**config.mk**
```make
export PLATFORM = ihp-sg13g2
export DESIGN_NAME = prio_scan_encoder
export DESIGN_NICKNAME = d
export VERILOG_FILES = /design/src/rtl/prio_scan_encoder.sv
export SDC_FILE = /design/constraint.sdc
export NUM_CORES = 1
export LEC_CHECK = 0
export BUFFER_PORTS_ARGS = -buffer_cell sg13g2_buf_2
export CAP_MARGIN = 0
export CELL_PAD_IN_SITES_DETAIL_PLACEMENT = 0
export CELL_PAD_IN_SITES_GLOBAL_PLACEMENT = 1
export CORE_AREA = 20 20 94 97
export DETAILED_ROUTE_END_ITERATION = 7
export DIE_AREA = 0 0 114 117
export PLACE_DENSITY = 0.76
export SYNTH_ARGS = -nofsm -noshare
export SYNTH_HDL_FRONTEND = slang
export SYNTH_SLANG_ARGS = --single-unit
export TNS_END_PERCENT = 1
```
**constraint.sdc**
```tcl
create_clock -name clk -period 1.3 [get_ports clk]
set_input_delay 0.13 -clock clk [delete_from_list [all_inputs] [get_ports clk]]
set_output_delay 0.13 -clock clk [all_outputs]
set_load 0.01 [all_outputs]
```
**src/rtl/prio_scan_encoder.sv**
```systemverilog
// prio_scan_encoder
//   Sequential priority encoder. Captures an N-bit request word and presents
//   the index of every set bit, one per out_valid/out_ready handshake, in
//   priority order (MSB_FIRST=1: highest index first, 0: lowest first).
//   Each accepted index is cleared from the pending word. A new word is only
//   accepted once the current word is fully drained.
//
// Ports
//   clk          rising-edge clock
//   rst_n        asynchronous active-low reset
//   data_in      request word, sampled when load & load_ready
//   load         capture request
//   load_ready   pending word is empty, a new word can be captured
//   code         index of the current priority bit (0 when idle)
//   out_valid    code is meaningful
//   out_ready    consumer accepts code this cycle
//   last         current code is the final pending bit
//   pending_cnt  number of bits still pending (0..N)
//   zero_load    one-cycle pulse after an all-zero word was captured
module prio_scan_encoder #(
    parameter int N         = 8,
    parameter bit MSB_FIRST = 1'b1,
    localparam int CW       = $clog2(N)
) (
    input  logic          clk,
    input  logic          rst_n,
    input  logic [N-1:0]  data_in,
    input  logic          load,
    output logic          load_ready,
    output logic [CW-1:0] code,
    output logic          out_valid,
    input  logic          out_ready,
    output logic          last,
    output logic [CW:0]   pending_cnt,
    output logic          zero_load
);

    logic [N-1:0]  r_pending;
    logic          r_zero_load;

    logic [CW-1:0] w_code;
    logic [CW:0]   w_cnt;
    logic [N-1:0]  w_sel;
    logic          w_accept_load;
    logic          w_handshake;

    // Priority pick: the last assignment in loop order wins, so the scan
    // direction is chosen to end on the priority bit.
    always_comb begin
        w_code = '0;
        if (MSB_FIRST) begin
            for (int i = 0; i < N; i++)
                if (r_pending[i]) w_code = CW'(i);
        end else begin
            for (int i = N - 1; i >= 0; i--)
                if (r_pending[i]) w_code = CW'(i);
        end
    end

    always_comb begin
        w_cnt = '0;
        for (int i = 0; i < N; i++)
            w_cnt = w_cnt + {{CW{1'b0}}, r_pending[i]};
    end

    // One-hot of the bit being serviced; cleared on handshake.
    always_comb begin
        w_sel = '0;
        w_sel[w_code] = 1'b1;
    end

    assign load_ready    = (r_pending == '0);
    assign out_valid     = ~load_ready;
    assign code          = w_code;
    assign pending_cnt   = w_cnt;
    // Exactly one bit set: non-empty and clearing the lowest set bit empties it.
    assign last          = out_valid &
                           ((r_pending & (r_pending - {{(N-1){1'b0}}, 1'b1})) == '0);
    assign zero_load     = r_zero_load;

    assign w_accept_load = load & load_ready;
    assign w_handshake   = out_valid & out_ready;

    // load_ready and out_valid are mutually exclusive, so load and
    // handshake never compete for r_pending.
    always_ff @(posedge clk or negedge rst_n) begin
        if (!rst_n) begin
            r_pending   <= '0;
            r_zero_load <= 1'b0;
        end else begin
            r_zero_load <= w_accept_load & (data_in == '0);
            if (w_accept_load)
                r_pending <= data_in;
            else if (w_handshake)
                r_pending <= r_pending & ~w_sel;
        end
    end

endmodule

```
# Word level (Yosys, flattened, before mapping)
# Cells that the tools add are included.
# totals
input_bits	12
reg_bits	9
# op_classes
n_lt_le_gt_ge	2
n_reduce_logical	5
bitwise_logic	8
mux	11
addsub	8
# op_table
op	n
8-bit logical NOT	3
3-bit two-way mux	6
4-bit by 1-bit adder with 4-bit output	4
8-bit bitwise AND	2
8-bit two-way mux	2
8-bit inverter	1
8-bit by 1-bit subtractor with 8-bit output, second input constant	1
3-bit by 1-bit adder with 4-bit output	1
1-bit bitwise AND	4
3-bit by 4-bit < comparator with 1-bit output, second input constant	1
2-bit by 1-bit adder with 3-bit output	1
1-bit demux with 3-bit select	1
3-bit by 1-bit >= comparator with 1-bit output, second input constant	1
1-bit by 1-bit adder with 2-bit output	1
1-bit two-way mux	2
2-bit nonzero test	1
1-bit logical AND	1
1-bit inverter	1

# Logic depth before layout (Yosys ltp)
# Gate-level depths: netlist (run 1).
# logic_depth
depth_word	15
ltp_mapped	9
mapped_depth_nobuf	7

# Worst setup path before layout (run 1)
# No wires, ideal clock.
# synth_timing
path_type	register -> output
start	reg r_pending[1]
end	out pending_cnt[1]
t_arrival_ps	1116
path_buffers	1
required_ps	1170
path_stages_with_launch	9
setup_slack_ps	54
path_cell_list	dfrbpq_1 buf_8 xnor2_1 xnor2_1 xnor2_1 a21oi_1 o21ai_1 nand3_1 xor2_1
# synth_via
elab_chain_cells	7
# synth_rtl
item	line	rtl
start: declaration	38	logic [N-1:0] r_pending;
start signal: assignment	93	r_pending <= data_in;
start signal: assignment	95	r_pending <= r_pending & ~w_sel;
1-bit by 1-bit adder with 2-bit output	63	w_cnt = w_cnt + {{CW{1'b0}}, r_pending[i]};
2-bit by 1-bit adder with 3-bit output	63	
3-bit by 1-bit adder with 4-bit output	63	
4-bit by 1-bit adder with 4-bit output (4 in series)	63	
end: declaration	34	output logic [CW:0] pending_cnt,
# No other way between the ends.

# Final worst setup path (run 1)
# layout_timing
start	reg r_pending[3]
end	out pending_cnt[1]
# layout_via
elab_chain_cells	5
# layout_rtl
item	line
3-bit by 1-bit adder with 4-bit output	63
4-bit by 1-bit adder with 4-bit output (4 in series)	63
# No other way between the ends.

==> results of run 1 <==
[per-layer routing]
metal | vias to the layer above | global-route usage, % | share of wire [%] | wire length (µm)
Metal1 | 577 | - | - | -
Metal2 | 482 | 10.9 | 54 | 2220
Metal3 | 54 | 6.19 | 39 | 1600
Metal4 | 0 | 0.0701 | 6.8 | 280
Metal5 | - | 0 | 0 | 0
[cells in the mapped netlist]
| library cell | instances |
|---|---|
| nor3_1 | 3 |
| nand3b_1 | 1 |
| and2_1 | 4 |
| xnor2_1 | 7 |
| a21oi_1 | 15 |
| o21ai_1 | 17 |
| nor2b_1 | 1 |
| xor2_1 | 2 |
| nand4_1 | 2 |
| nand2_1 | 15 |
| or2_1 | 2 |
| nor4_1 | 4 |
| buf_8 | 1 |
| and3_1 | 1 |
| buf_1 | 8 |
| inv_1 | 17 |
| a21o_1 | 2 |
| dfrbpq_1 | 9 |
| nand3_1 | 9 |
| nor3_2 | 1 |
| a22oi_1 | 6 |
| nor2_1 | 11 |
[how the worst min path moves through the flow]
| stage | from | end | slack, ps | cells after the start |
|---|---|---|---|---|
| 2_1_floorplan | data_in[1] | r_pending[1]$_DFFE_PN0P_ | 220 | 2 |
| 3_3_place_gp | data_in[4] | r_pending[4]$_DFFE_PN0P_ | 300 | 3 |
| 3_5_place_dp | data_in[4] | r_pending[4]$_DFFE_PN0P_ | 310 | 3 |
| 4_1_cts | data_in[4] | r_pending[4]$_DFFE_PN0P_ | 130 | 3 |
| 5_1_grt | data_in[1] | r_pending[1]$_DFFE_PN0P_ | 140 | 3 |
| 6_report | data_in[4] | r_pending[4]$_DFFE_PN0P_ | 130 | 3 |
[flip-flops by register name, summed over array words and instances, names as in the netlist]
register	flops
r_pending	8
zero_load	1
[cell families (layout without fill, tap and decap cells)]
| family | after synthesis | after routing | synth area share, % |
|---|---|---|---|
| compound gates | 40 | 40 | 23.9 |
| xor+xnor | 9 | 9 | 8.19 |
| buf+inv | 26 | 78 | 10.9 |
| flops | 9 | 9 | 27.6 |
| simple gates | 54 | 54 | 29.4 |
[layout make-up]
type	instances	area, µm²	share of cell area, %
Clock buffer	3	43.5	2.08
Clock inverter	1	5.44	0.260
Inverter	17	92.5	4.41
Multi-Input combinational cell	103	1020	48.5
Sequential cell	9	446	21.3
Timing Repair Buffer	57	492	23.4
[critical path, stage by stage (launching register included)]
cell,delay (ps)
dfrbpq_2,190
xnor2_1,120
xnor2_1,160
xnor2_1,170
buf_1,120
a21oi_1,70
o21ai_1,100
nand3_1,100
xor2_1,110
buf_2,90
[through the flow]
step	instance area [µm²]	setup WS [ps]	TNS (ps)
after floorplan	1590	53.7	0
after global placement	1950	3.31	0
after detailed placement	1950	-37.9	-56.7
after CTS	2030	-174	-680
after global routing	2100	-275	-1130
final	2100	-216	-724
[timing repair]
item,CTS,global route
endpoints found under the hold margin,0,0
gates resized for setup,3,16
setup buffers,3,3
hold buffers,0,0
setup endpoints to repair,6,18
pin swaps,2,8
==> flow_summary.toml, run 1 <==
[sta]
max_slew_margin_pct = 92.4
hold_violations = 0
period_share_pct = 117
final_max_slew_viol_count = 0
drv_fanout = 0
post-route-min-period_ps = 1520
finClkSkew_ps = 3.02
setup_slack_ps = -216
setup_viol = 5
rsz0062_at_grt = "yes"
max_freq_mhz = 660
hold_slack_ps = 130
worstMarginPinSlew_ps = 191

[critical_path]
cp-end-kind = "output port"
crit_end = "pending_cnt[1]"
startpoint = "r_pending[3]$_DFFE_PN0P_"
critPathLaunchType = "flop"
r2r_slack_ps = 90
crit_arrival_ps = 1390
cp_max_fo = 3
regToRegStartpoint = "r_pending[5]$_DFFE_PN0P_"
critical_path_class = "flop to output port"
r2r_end = "r_pending[5]$_DFFE_PN0P_"
reg2reg_depth = 9
cp.required_ps = 1170

[logic_synthesis]
synth_seq_cells = 9
synth.avg_cell_area_um2 = 11.6
yosysSeqAreaShare_pct = 27.6
ys_warn_count = 1
yosysTopAreaCell = "dfrbpq_1"
synth_fp_nets = 150
synth.top_cell.area_share_pct = 27.6
netlist_instances = 138
netlist_area_um2 = 1590
ys_types = 22
synth.area.top_cells = "dfrbpq_1, o21ai_1, a21oi_1"

[place]
portBuffers = 22
gp_congestion = 0.517
dpl.hpwl_um = 3370
placed_cells = 180

[grt]
grt_use_total_pct = 4.17
overflow = 0
grt_max_degree = 9
grt_pass1_wl_um = 6370
antenna_found_initial = 0
grt_pass1_vias = 1094

[clocking]
cts_tree = "done"
clock_sinks = 9
cts_root_buf = "buf_4"
numCtsBuffers = 3
clock_latency_ps = 160
htree_levels = 1
cts_buffer_depth = 2
clk_pin_slew_worst_paths_ps = 40

[worst_hold_path]
hold_class = "input port to flop"

[route]
vias = 1113
drtIter0Drc = 111
wl_per_cell_um = 21.6
route.detailed.drc = 0
postRouteAntennaNets = 0
drt-total-wl_um = 4100
viasPerCell = 5.86
drt-pass1-iter-count = 4

[status]
violations = "negative setup slack"
status = "finished, violations left"

[floorplan]
die_h_um = 117
dieArea_um2 = 13300
floorplan.core_area_um2 = 5270
std_cell_rows = 19
ios = 23
initial_core_util_pct = 30.2
fp.dieW_um = 114
taps = 0

[layout]
stdcell_count = 190
finalNetCount = 203
utilization_pct = 39.8
drive_above_1_share_pct = 25.3
nFillCells = 354
syn2layout_area_growth_pct = 31.5
mostFrequentLayoutCells = "buf_2, buf_1, inv_1"
n_antenna_cell = 0
mostFrequentLayoutCell = "buf_2"

[run]
drv_cap = 0
Power of run 1 is left out: the tool's default activity adds up to more than one toggle a clock period on the data nets, which glitch-free logic cannot reach.
==> inputs of run 2 (changes only) <==
Settings changed: ABC_AREA set to 1, CORE_AREA 20 20 94 97 to 20 20 87 90, CTS_BUF_LIST set to sg13g2_buf_4 sg13g2_buf_8, DIE_AREA 0 0 114 117 to 0 0 107 110.
Clock period 1.3 ns to 1.5 ns, I/O delays scaled along.
==> run 2 against run 1 <==
Die area decreased by 12%. Core utilization increased by 0.44 points. Critical path depth increased by 4. Final cell count decreased by 16%. Register-to-register slack improved by 90 ps. The run still ends with negative setup slack unresolved. Sequential share of layout area increased by 4.6 points. Highest routed layer unchanged.
==> flow_summary.toml, run 2 <==
[status]
status = "finished, violations left"
violations = "negative setup slack"

[clocking]
cts_root_buf = "buf_4"
postCtsHoldBufs = 0
clock_latency_ps = 160
clock_sinks = 9
cts_tree = "done"
cts_buffer_depth = 2
clk_pin_slew_worst_paths_ps = 40
htree_levels = 1
numCtsBuffers = 3

[layout]
drive_above_1_share_pct = 28.3
stdcell_count = 159
utilization_pct = 40.2
regMostFlops = "r_pending"
largest_reg_flops = 8
mostFrequentLayoutCells = "inv_1, buf_2, buf_1"
nFillCells = 303
syn2layout_area_growth_pct = 33.4
n_antenna_cell = 0
finalNetCount = 172

[route]
postRouteAntennaNets = 0
viasPerCell = 4.98
vias = 792
wl_per_cell_um = 18.7
drtIter0Drc = 69
drt-pass1-iter-count = 4
drt-total-wl_um = 2970
route.detailed.drc = 0

[floorplan]
fp.dieW_um = 107
std_cell_rows = 17
taps = 0
dieArea_um2 = 11800
floorplan.core_area_um2 = 4290
die_h_um = 110
ios = 23
initial_core_util_pct = 30.1

[run]
drv_cap = 0

[sta]
max_slew_margin_pct = 91.1
rsz0062_at_grt = "yes"
setup_viol = 3
hold_violations = 0
post-route-min-period_ps = 1650
period_share_pct = 110
tns_ps = -393
drv_fanout = 0
worstMarginPinSlew_ps = 224
max_freq_mhz = 606
finClkSkew_ps = 3.44
final_max_slew_viol_count = 0
setup_slack_ps = -150

[place]
gp_congestion = 0.537
dpl.hpwl_um = 2400
portBuffers = 22
placed_cells = 140

[critical_path]
cp-end-kind = "output port"
critPathLaunchType = "flop"
crit_arrival_ps = 1500
cp.required_ps = 1350
regToRegStartpoint = "r_pending[6]$_DFFE_PN0P_"
critical_path_class = "flop to output port"
reg2reg_depth = 12
r2r_end = "r_pending[0]$_DFFE_PN0P_"
cp_max_fo = 4
r2r_slack_ps = 180

[logic_synthesis]
synth_seq_cells = 9
synth.most_common_cell = "nand2_1"
synth.area.top_cells = "dfrbpq_1, nand2_1, inv_1"
synth.top_cell.area_share_pct = 34.1
netlist_area_um2 = 1290
netlist_instances = 111
synth.avg_cell_area_um2 = 11.6
synth_fp_nets = 123
yosysSeqAreaShare_pct = 34.1
synth_ff_type = "dfrbpq_1"
synth_common_cells = "nand2_1, inv_1, o21ai_1"
yosysTopAreaCell = "dfrbpq_1"
ys_types = 22
ys_warn_count = 1

[grt]
metal2_usage_pct = 9.39
grt_max_degree = 9
antenna_found_initial = 0
use_metal3_pct = 5.35
grt_pass1_wl_um = 4670
grt_use_total_pct = 3.58
grt_use_metal4_pct = 0
gr-max-usage-layer = "Metal2"
grt_pass1_vias = 786
overflow = 0

[pwr]
powerDensity_nw_per_um2 = 956
peakVddDrop_mv = 7.43
total_power_w = 0.00165
leakage_nw = 164

[worst_hold_path]
hold_class = "input port to async pin"
## run 2: changes by cell type after synthesis, sizes merged, moves of 2 or more
cell	change
inv	+8
nand2b	+2
a22oi	-5
or2	-2
and2	-3
nor3	-4
xnor2	-4
a21oi	-9
nand2	+13
o21ai	-5
nor2	-3
buf	-9
## run 2: what timing repair did
action / CTS / global route
pin swaps: 13 / 7
setup buffers: 14 / 1
setup endpoints to repair: 3 / 6
resized for setup: 5 / 3
## run 2: area by class of cell
type | instances | area [µm²] | share of cell area (%)
sequential | 9 | 446 | 25.9
clock buffer | 3 | 43.5 | 2.53
clock inverter | 1 | 5.44 | 0.316
timing repair buffer | 44 | 359 | 20.8
multi-input combinational | 77 | 722 | 41.9
inverter | 25 | 147 | 8.53
## run 2: layer usage
metal	up-vias	routed length [µm]	share of wire, %
Metal1	455	-	-
Metal2	335	1720	58
Metal3	2	1240	42
Metal4	0	3	0.10
Metal5	-	0	0
## run 2: worst max path at each step
stage / slack, ps / depth (start not counted) / endpoint / from
finish: -150 / 13 / pending_cnt[2] / r_pending[1]$_DFFE_PN0P_
global route: -310 / 12 / pending_cnt[2] / r_pending[0]$_DFFE_PN0P_
CTS: -120 / 12 / pending_cnt[2] / r_pending[0]$_DFFE_PN0P_
detailed placement: -20 / 14 / pending_cnt[2] / r_pending[1]$_DFFE_PN0P_
global placement: 60 / 14 / pending_cnt[2] / r_pending[1]$_DFFE_PN0P_
floorplan: 160 / 11 / pending_cnt[2] / r_pending[1]$_DFFE_PN0P_
## run 2: cells by family (layout without fill, tap and decap cells)
| kind of cell | count (synthesis) | count (layout) | synth area share (%) |
|---|---|---|---|
| xor+xnor | 4 | 4 | 4.49 |
| simple gates | 53 | 53 | 34.7 |
| flops | 9 | 9 | 34.1 |
| compound gates | 20 | 20 | 15.3 |
| buf+inv | 25 | 73 | 11.4 |
## run 2: where the power goes
part           switching (W)  internal [W]  total, W
Sequential         0.0000401      0.000436  0.000476
Combinational       0.000598      0.000447   0.00104
Clock              0.0000514     0.0000752  0.000127
## run 2: critical path, cell delays in order (launching register included)
cell and delay (ps):
dfrbpq_2 200, nand2_2 60, nand3_1 120, nand3_1 90, nand3_1 130, and2_1 120
xnor2_1 120, buf_1 100, buf_1 70, buf_1 60, buf_1 60, nand2b_1 70
nand2_2 50, buf_2 80
## run 2: stage by stage
| step | setup WS (ps) | cell area [µm²] | hold WS, ps |
|---|---|---|---|
| 4_1_cts | -125 | 1710 | 146 |
| 3_3_place_gp | 58.1 | 1540 | 313 |
| 6_report | -150 | 1720 | 149 |
| 2_1_floorplan | 165 | 1290 | 247 |
| 5_1_grt | -306 | 1720 | 142 |
| 3_5_place_dp | -23.8 | 1540 | 314 |
Note: power is estimated with default switching activity, not from simulation.
==> inputs of run 3 (changes only) <==
Clock period 1.5 ns to 1.7 ns, I/O delays scaled along.
==> run 3 against run 2 <==
The flow now finishes without violations. Global-route usage barely moved. Total power fell by 18%. Largest power group unchanged. First-iteration DRC count down 39%. Via count is 5.3% lower. Highest routed layer unchanged. Wire length fell by 3.5%. Hold slack improved by 16 ps. Count of clock-buffer cells in the layout is the same. Sequential power decreased by 8.2%. Clock power decreased by 9%.
==> flow_summary.toml, run 3 (synthesized netlist as in run 2, its figures left out) <==
[floorplan]
floorplan.core_area_um2 = 4290
fp.dieW_um = 107
std_cell_rows = 17
initial_core_util_pct = 30.1
taps = 0
dieArea_um2 = 11800
ios = 23
die_h_um = 110

[sta]
hold_violations = 0
setup_slack_ps = 41.1
tns_ps = 0
rsz0062_at_grt = "yes"
final_max_slew_viol_count = 0
worstMarginPinSlew_ps = 234
setup_viol = 0
drv_fanout = 0
finClkSkew_ps = 2.79
period_share_pct = 97.6
post-route-min-period_ps = 1660
max_slew_margin_pct = 90.7
max_freq_mhz = 603
hold_slack_ps = 165

[route]
drt-total-wl_um = 2860
drtIter0Drc = 42
drt-pass1-iter-count = 4
wl_per_cell_um = 20.2
route.detailed.drc = 0
viasPerCell = 5.28
postRouteAntennaNets = 0
vias = 750

[grt]
grt_use_total_pct = 3.63
grt_pass1_wl_um = 4670
grt_pass1_vias = 796
overflow = 0
grt_max_degree = 9
antenna_found_initial = 0

[worst_hold_path]
hold_class = "input port to async pin"

[clocking]
clock_sinks = 9
clk_pin_slew_worst_paths_ps = 40
clock_latency_ps = 170
postCtsHoldBufs = 0
cts_tree = "done"
numCtsBuffers = 3
htree_levels = 1
cts_buffer_depth = 2
cts_root_buf = "buf_4"

[critical_path]
crit_family = "simple AND/OR/NAND/NOR gates"
critPathLaunchType = "flop"
critPathMaxStageDelay_ps = 220
reg2reg_depth = 12
cp-end-kind = "output port"
cp.required_ps = 1530
startpoint = "r_pending[1]$_DFFE_PN0P_"
regToRegStartpoint = "r_pending[3]$_DFFE_PN0P_"
worstPathCellList = "nand2_2, nand3_1, nand2_1, nand2_2, nand3_1, and2_1, xnor2_1, xnor2_1, nand3_1, nand2_1, nand2_1, buf_2"
r2r_slack_ps = 240
cp_max_fo = 4
r2r_end = "r_pending[1]$_DFFE_PN0P_"
crit_arrival_ps = 1490
critical_path_class = "flop to output port"
crit_buf_inv = 1
worst_path_max_delay_cell = "dfrbpq_2"

[layout]
regMostFlops = "r_pending"
drive_above_1_share_pct = 28.2
mostFrequentLayoutCell = "nand2_1"
largest_reg_flops = 8
syn2layout_area_growth_pct = 22.6
finalNetCount = 155
post-route-cell-area_um2 = 1580
mostFrequentLayoutCells = "nand2_1, inv_1, buf_2"
n_antenna_cell = 0

[status]
status = "finished clean"

[pwr]
leakage_nw = 171
peakVddDrop_mv = 4.92
powerDensity_nw_per_um2 = 857

[place]
place_area_um2 = 1510
dpl.hpwl_um = 2420
place_ws_ps = 149
gp_congestion = 0.535
portBuffers = 22

[run]
drv_cap = 0
-- run 3: worst max path at each step --
stage,endpoint,cells after the start
2_1_floorplan,pending_cnt[2],11
3_3_place_gp,pending_cnt[2],14
3_5_place_dp,pending_cnt[2],12
4_1_cts,pending_cnt[2],14
5_1_grt,pending_cnt[2],11
6_report,pending_cnt[2],12
-- run 3: what timing repair did --
item	4_1_cts	5_1_grt
pin swaps	1	9
gates resized for setup	1	2
setup endpoints to repair	1	5
setup buffers	1	2
-- run 3: where the power goes --
part	switching (W)	total, W	internal [W]
combinational	0.000468	0.000805	0.000336
sequential	0.0000537	0.000437	0.000384
clock	0.0000492	0.000116	0.0000664
total	0.000571	0.00136	0.000787
-- run 3: per-stage QoR --
| stage | std cells | util [%] | power [W] |
|---|---|---|---|
| 3_5_place_dp | 135 | 35.1 | 0.00123 |
| 6_report | 142 | 36.9 | 0.00136 |
| 2_1_floorplan | 111 | - | 0.000942 |
| 5_1_grt | 142 | 36.9 | 0.00150 |
| 3_3_place_gp | 135 | 35.1 | 0.00121 |
| 4_1_cts | 140 | 36.5 | 0.00137 |
-- run 3: cell type report --
type	count	area (µm²)
Clock buffer	3	43.5
Clock inverter	1	5.44
Fill cell	312	2700
Inverter	25	147
Multi-Input combinational cell	77	708
Sequential cell	9	445
Timing Repair Buffer	27	236
-- run 3: layer usage --
layer / GRT usage [%] / routed length, µm / vias to the layer above
Metal1: - / - / 422
Metal2: 9.03 / 1550 / 317
Metal3: 5.80 / 1240 / 11
Metal4: 0 / 75 / 0
Metal5: 0 / 0 / -
